**src/rtl/clken_gen.sv**
```systemverilog
// clken_gen: qualifies PLL lock, then drives NCH programmable clock-enable strobes and 50% levels.
// Define CLKEN_FRAC_EN to replace the integer dividers with DIVW-bit phase accumulators.
module clken_gen #(
  parameter int unsigned NCH         = 4,
  parameter int unsigned DIVW        = 16,
  parameter int unsigned LOCK_CYCLES = 1024,
  parameter int unsigned DIV_INIT    = 2
) (
  input  logic                                    clk,
  input  logic                                    rst_n,
  input  logic                                    locked,
  input  logic                                    sync,
  input  logic                                    cfg_we,
  input  logic [((NCH > 1) ? $clog2(NCH) : 1)-1:0] cfg_ch,
  input  logic [DIVW-1:0]                         cfg_div,
  output logic                                    ready,
  output logic [NCH-1:0]                          ce,
  output logic [NCH-1:0]                          lvl
);
  localparam int unsigned LCW = $clog2(LOCK_CYCLES + 1);

  typedef enum logic {WAIT_LOCK, RUN} state_t;

  state_t          state, state_nxt;
  logic [LCW-1:0]  lock_cnt, lock_cnt_nxt;
  logic            ready_nxt;
  logic [NCH-1:0]  ce_nxt, lvl_nxt;
  logic [DIVW-1:0] shadow [NCH];
  logic [DIVW-1:0] shadow_nxt [NCH];
  logic [DIVW-1:0] div [NCH];
  logic [DIVW-1:0] div_nxt [NCH];
  logic [DIVW-1:0] cnt [NCH];
  logic [DIVW-1:0] cnt_nxt [NCH];
`ifdef CLKEN_FRAC_EN
  logic [DIVW:0]   acc_sum [NCH];
`endif

  // Next-state, counter and output logic
  always_comb begin
    state_nxt    = state;
    lock_cnt_nxt = lock_cnt;
    ready_nxt    = ready;
    ce_nxt       = '0;
    lvl_nxt      = lvl;
    shadow_nxt   = shadow;
    div_nxt      = div;
    cnt_nxt      = cnt;
`ifdef CLKEN_FRAC_EN
    for (int i = 0; i < NCH; i++) begin
      acc_sum[i] = {1'b0, cnt[i]} + {1'b0, div[i]};
    end
`endif

    if (cfg_we && (32'(cfg_ch) < NCH)) begin
      shadow_nxt[cfg_ch] = cfg_div;
    end
`ifdef CLKEN_FRAC_EN
    // increments track the shadow every cycle; no wrap boundary to wait for
    div_nxt = shadow_nxt;
`endif

    case (state)
      WAIT_LOCK: begin
        ready_nxt = 1'b0;
        div_nxt   = shadow_nxt;
        for (int i = 0; i < NCH; i++) begin
          cnt_nxt[i] = '0;
        end
        if (!locked) begin
          lock_cnt_nxt = '0;
        end else if (lock_cnt == LCW'(LOCK_CYCLES - 1)) begin
          state_nxt = RUN;
          ready_nxt = 1'b1;
        end else begin
          lock_cnt_nxt = lock_cnt + LCW'(1);
        end
      end
      RUN: begin
        if (!locked) begin
          state_nxt    = WAIT_LOCK;
          ready_nxt    = 1'b0;
          lock_cnt_nxt = '0;
          lvl_nxt      = '0;
          for (int i = 0; i < NCH; i++) begin
            cnt_nxt[i] = '0;
          end
        end else if (sync) begin
          lvl_nxt = '0;
          div_nxt = shadow_nxt;
          for (int i = 0; i < NCH; i++) begin
            cnt_nxt[i] = '0;
          end
        end else begin
          for (int i = 0; i < NCH; i++) begin
`ifdef CLKEN_FRAC_EN
            cnt_nxt[i] = acc_sum[i][DIVW-1:0];
            ce_nxt[i]  = acc_sum[i][DIVW];
            lvl_nxt[i] = lvl[i] ^ acc_sum[i][DIVW];
`else
            // a divider of 0 behaves as 1: every cycle is a wrap
            if ((div[i] == '0) || (cnt[i] == div[i] - DIVW'(1))) begin
              cnt_nxt[i] = '0;
              ce_nxt[i]  = 1'b1;
              lvl_nxt[i] = ~lvl[i];
              div_nxt[i] = shadow[i];
            end else begin
              cnt_nxt[i] = cnt[i] + DIVW'(1);
            end
`endif
          end
        end
      end
      default: state_nxt = WAIT_LOCK;
    endcase
  end

  // State and output registers
  always_ff @(posedge clk) begin
    if (!rst_n) begin
      state    <= WAIT_LOCK;
      lock_cnt <= '0;
      ready    <= 1'b0;
      ce       <= '0;
      lvl      <= '0;
      for (int i = 0; i < NCH; i++) begin
        shadow[i] <= DIVW'(DIV_INIT);
        div[i]    <= DIVW'(DIV_INIT);
        cnt[i]    <= '0;
      end
    end else begin
      state    <= state_nxt;
      lock_cnt <= lock_cnt_nxt;
      ready    <= ready_nxt;
      ce       <= ce_nxt;
      lvl      <= lvl_nxt;
      shadow   <= shadow_nxt;
      div      <= div_nxt;
      cnt      <= cnt_nxt;
    end
  end

endmodule

```
**config.mk**
```make
export PLATFORM = ihp-sg13g2
export DESIGN_NAME = clken_gen
export DESIGN_NICKNAME = d
export VERILOG_FILES = /design/src/rtl/clken_gen.sv
export SDC_FILE = /design/constraint.sdc
export NUM_CORES = 1
export LEC_CHECK = 0
export BUFFER_PORTS_ARGS = -buffer_cell sg13g2_buf_2
export CORE_MARGIN = 30
export CORE_UTILIZATION = 50
export DETAILED_ROUTE_END_ITERATION = 10
export GPL_TIMING_DRIVEN = 0
export HOLD_SLACK_MARGIN = 0.1
export PLACE_DENSITY = 0.68
export REMOVE_ABC_BUFFERS = 1
export SETUP_SLACK_MARGIN = 0.02
export SKIP_CTS_REPAIR_TIMING = 1
export SLEW_MARGIN = 20
export SYNTH_ARGS = -nofsm -noshare
export SYNTH_HDL_FRONTEND = slang
export SYNTH_SLANG_ARGS = --single-unit
```
**constraint.sdc**
```tcl
create_clock -name clk -period 3.45 [get_ports clk]
set_input_delay 0.1725 -clock clk [delete_from_list [all_inputs] [get_ports clk]]
set_output_delay 0.1725 -clock clk [all_outputs]
set_load 0.02 [all_outputs]
```
Word level (Yosys, flattened, before mapping). Cells that the tools add are included.

Bits in registers: 213. Input port bits: 23. Output and inout port bits: 9. Word-level logic and storage cells: 112.

$add $sub $neg: 9. Order comparisons: 2. Eq/ne operators: 16. Mux-type cells: 38. Bitwise gates (word level): 8. Reduce and logical (&&, ||, !) cells: 19.

Operator list (number): two-way mux 64 bit (5); case mux 64 bit (2 select lines) (2); two-way mux 16 bit (9); adder 16 x 1 -> 16 bit, second input constant (4); bitwise mux 64 bit (1); equality test 16 bit (4); logical NOT 16 bit (4); subtractor 16 x 1 -> 16 bit, second input constant (4); two-way mux 11 bit (3); demux 16 bit (select 2 bit) (1); case mux 11 bit (2 select lines) (1); AND reduction 2 bit (9); two-way mux 1 bit (12); != test 3 x 1 -> 1 bit, second input constant (4); != test 3 x 2 -> 1 bit, second input constant (4); adder 11 x 1 -> 11 bit, second input constant (1); equality test 11 x 10 -> 1 bit, second input constant (1); two-way mux 4 bit (2); inverter 1 bit (7); logical OR 1 bit (4); != test 2 bit, second input constant (2); case mux 1 bit (2 select lines) (2); OR reduction 4 bit (1); greater-or-equal comparator 3 bit, second input constant (1); 4 further kinds (4).

Longest topological paths before layout.
Depth in word-level cells: 10. Depth in mapped cells: 13.

Least setup slack after synthesis. Ideal clock, no wire load.

Kind: reg2reg. Start: register div[48] in the netlist's numbering. End: register div[58] in the netlist's numbering. Library setup time: 129 ps. Arrival time: 1698 ps. Setup slack: 1623 ps. Cell stages (with the launch flop): 13. Buffers on the path: 4. Period minus slack after synthesis: 1827 ps. Path through: dfrbpq_1 -> buf_8 -> or4_1 -> nor4_2 -> and3_1 -> buf_8 -> mux2_1 -> nand4_1 -> a21o_1 -> buf_4 -> buf_4 -> a21oi_1 -> nor3_2.

Longest elaborated chain between the ends: 5. Elaborated cells on any way between the ends: 6. Classes of those cells: add/sub: 1; eq/ne: 2; reduce/logical: 3.

RTL lines: start, declared (line 30) `logic [DIVW-1:0] div [NCH];`; start signal, assigned by index (line 127) `div[i] <= DIVW'(DIV_INIT);`; start signal, assigned (line 137) `div <= div_nxt;`; subtractor 16 x 1 -> 16 bit (line 101) `if ((div[i] == '0) || (cnt[i] == div[i] - DIVW'(1))) begin`; equality test 16 bit (line 101); logical OR 1 bit (*) (line 101); != test 3 x 2 -> 1 bit (no line) (*); AND reduction 2 bit (no line) (*).

Every way passes the cells marked *; elsewhere a longest branch is shown, timed or not. A chain may end at the register's enable or synchronous reset.

Worst setup path in the final report.
Start: register div[9] in the netlist's numbering. End: register div[3] in the netlist's numbering.

Same word-level chain as after synthesis.

==> reports/qor.txt <==
H-tree depth = 2
ranking of synthesized cells by area = dfrbpq_1 46%, mux2_1 6.2%, a21oi_1 4.6%
TritonCTS clock tree = done
Yosys cell types = 35
Post-DP Area = 24,200 sq um
# setup viols final = 0
WS Path Type = reg -> reg
area of the multi-input gates = 11,000 sq um
CP Max Fanout = 8
max-fanout violation count = 0
clock buffer depth = 3
top cell type by total area after synthesis = dfrbpq_1
Nets = 1,686
DIE WIDTH = 274 um
relative slew slack = 77.8%
GR Overflow Total = 0
Worst Hold Class = in -> reg
critical path cell sequence = buf_1, nor4_1, nand4_1, and2_1, nor4_1, a221oi_1, a21oi_2, buf_1, buf_1, a221oi_1, nor3_1
die area = 75,200 sq um
fraction of layout cells with a size suffix above 1 = 5.95%
Final Util = 56.7%
FMAX = 0.384 GHz
CP startpoint kind = flop
max_cap viols = 0
Final HPWL DP = 31,700 um
Most common cell on crit path = buf_1
Via-to-Cell Ratio = 5.95
Least-Margin Pin Slew = 0.558 ns
fin crit period = 2.60 ns
fin area = 25,600 sq um
Slew Limit Fails = 0
# clock sinks = 213
Top-Level Pins = 32
status = complete, no violations
# Taps = 0
fill count = 2,472
First-pass DRT Iterations = 4
Slowest Stage Delay on Critical Path = 0.38 ns
post-route ant nets = 0
flip-flop and latch area = 10,400 sq um
final clock skew = 0.00607 ns
first-pass GRT wire length = 67,000 um
Reg clk slew, reported paths = 0.03 ns
Vias = 9,893
GRT Total Usage = 7.26%
peak supply drop = 3.63 mV
Synth top area share = 45.5%
final WL = 42,100 um
Seq cells post-synth = 213
DRC Markers = 0
Clk Latency, worst-skew pair = 0.30 ns
Final Hold Fails = 0
routability cong. = 0.479
sum of buffers and inverters on the critical path = 3
Synth Warn # = 1
register area share after synthesis = 45.5%
area of the mapped netlist = 22,900 sq um
Worst setup EP type = flop
wire per inst = 25.3 um
TritonCTS buffer count = 32
Worst Path Required = 3.61 ns
Arr. time, crit path = 2.77 ns
initial antenna violation count = 0
Core Rows = 56
core box area = 45,200 sq um
largest net degree at the start of global routing = 9
crit path max-delay cell type = nand4_1
LEAKAGE = 1330 nW
Die H = 274 um
Initial Utilization = 50.7%
RSZ-0062 raised after global routing = false
mean area per synthesized cell = 16.1 sq um
clk root buf = buf_8
top cell family by delay on the critical path = simple AND/OR/NAND/NOR gates
vias in the first global route = 10.2k
total power = 0.00573 W
I/O Buffers = 31
initial DRC count = 498
Final period util = 75.4%
most frequent cells in the layout = 213 x dfrbpq_1, 213 x tiehi, 116 x a21oi_1
Post-Syn Instances = 1,425
diode count = 0
Area Overhead vs Synth = 11.7%
power density cells = 224 nW/um^2
[sequential cells by signal, indices dropped and copies added (netlist names)]
name      count
cnt          64
lock_cnt     11
shadow       64
lvl           4
ce            4
ready         1
state         1
div          64
[report_power, final]
group          switching [W]  internal [W]
Combinational       0.000180      0.000109
Sequential         0.0000278       0.00340
Clock               0.000719       0.00130
[area by class of cell]
type	instances	area share [%]
clock buffer	34	5.51
inverter	26	0.552
multi-input combinational	1039	43.0
sequential	213	40.7
tie	213	6.03
timing repair buffer	138	4.13
[layer usage]
metal	up-vias	share of wire [%]	track usage, %	wire length [um]
Metal1	5298	-	-	-
Metal2	4453	55	18.4	23100
Metal3	142	43	11.3	18100
Metal4	0	2.1	0.0622	890
Metal5	-	0	0	0
[worst reg2reg max path, stage delays in order (launching register included)]
cell and delay (ns):
dfrbpq_1 0.19, buf_1 0.16, nor4_1 0.32, nand4_1 0.38
and2_1 0.15, nor4_1 0.25, a221oi_1 0.20, a21oi_2 0.14
buf_1 0.20, buf_1 0.23, a221oi_1 0.17, nor3_1 0.10
[cells in the mapped netlist]
master	n
and4_1	17
mux2_1	78
nor2b_1	48
a21o_1	11
buf_2	8
a21oi_1	116
nand2_2	3
nor3_2	12
xor2_1	63
nor4_2	5
nand4_1	26
nor3_1	108
a21oi_2	4
a221oi_1	26
buf_8	8
xnor2_1	55
nor2_2	10
dfrbpq_1	213
buf_1	114
a22oi_1	6
tiehi	1
and2_1	39
inv_1	26
nand2b_1	50
nand2_1	108
o21ai_1	34
or2_1	7
nand3b_1	6
or4_1	7
and3_1	5
nor2_1	114
or3_1	4
nand3_1	59
buf_4	16
nor4_1	18
[metrics by stage]
step	hold WS (ns)	setup WS [ns]	std cells	setup TNS [ns]
finish	0.144	0.847	1663	0
detailed placement	0.290	0.927	1629	0
global placement	0.279	-0.0251	1522	-0.0507
global route	0.127	0.701	1663	0
floorplan	0.238	0.932	1491	0
CTS	0.127	0.922	1663	0
[kinds of logic (layout without fill, tap and decap cells)]
logic type / Yosys count / count (layout) / synth area share (%)
simple gates: 646 / 646 / 25.7
compound gates: 197 / 197 / 8.73
flops: 213 / 213 / 45.5
mux: 78 / 78 / 6.17
other cells: 1 / 213 / 0.0317
buf+inv: 172 / 198 / 6.38
xor+xnor: 118 / 118 / 7.47
[final timing paths]
| path | from | endpoint | slack [ns] | cells after the start |
|---|---|---|---|---|
| worst max-delay path | div[9] | div[3] | 0.85 | 11 |
| worst min-delay path | cfg_div[13] | shadow[61] | 0.14 | 3 |
| worst max register to register | div[9] | div[3] | 0.85 | 11 |
| worst min register to register | ready | ready | 0.30 | 2 |
No activity file was read; power rests on OpenSTA's default activity.
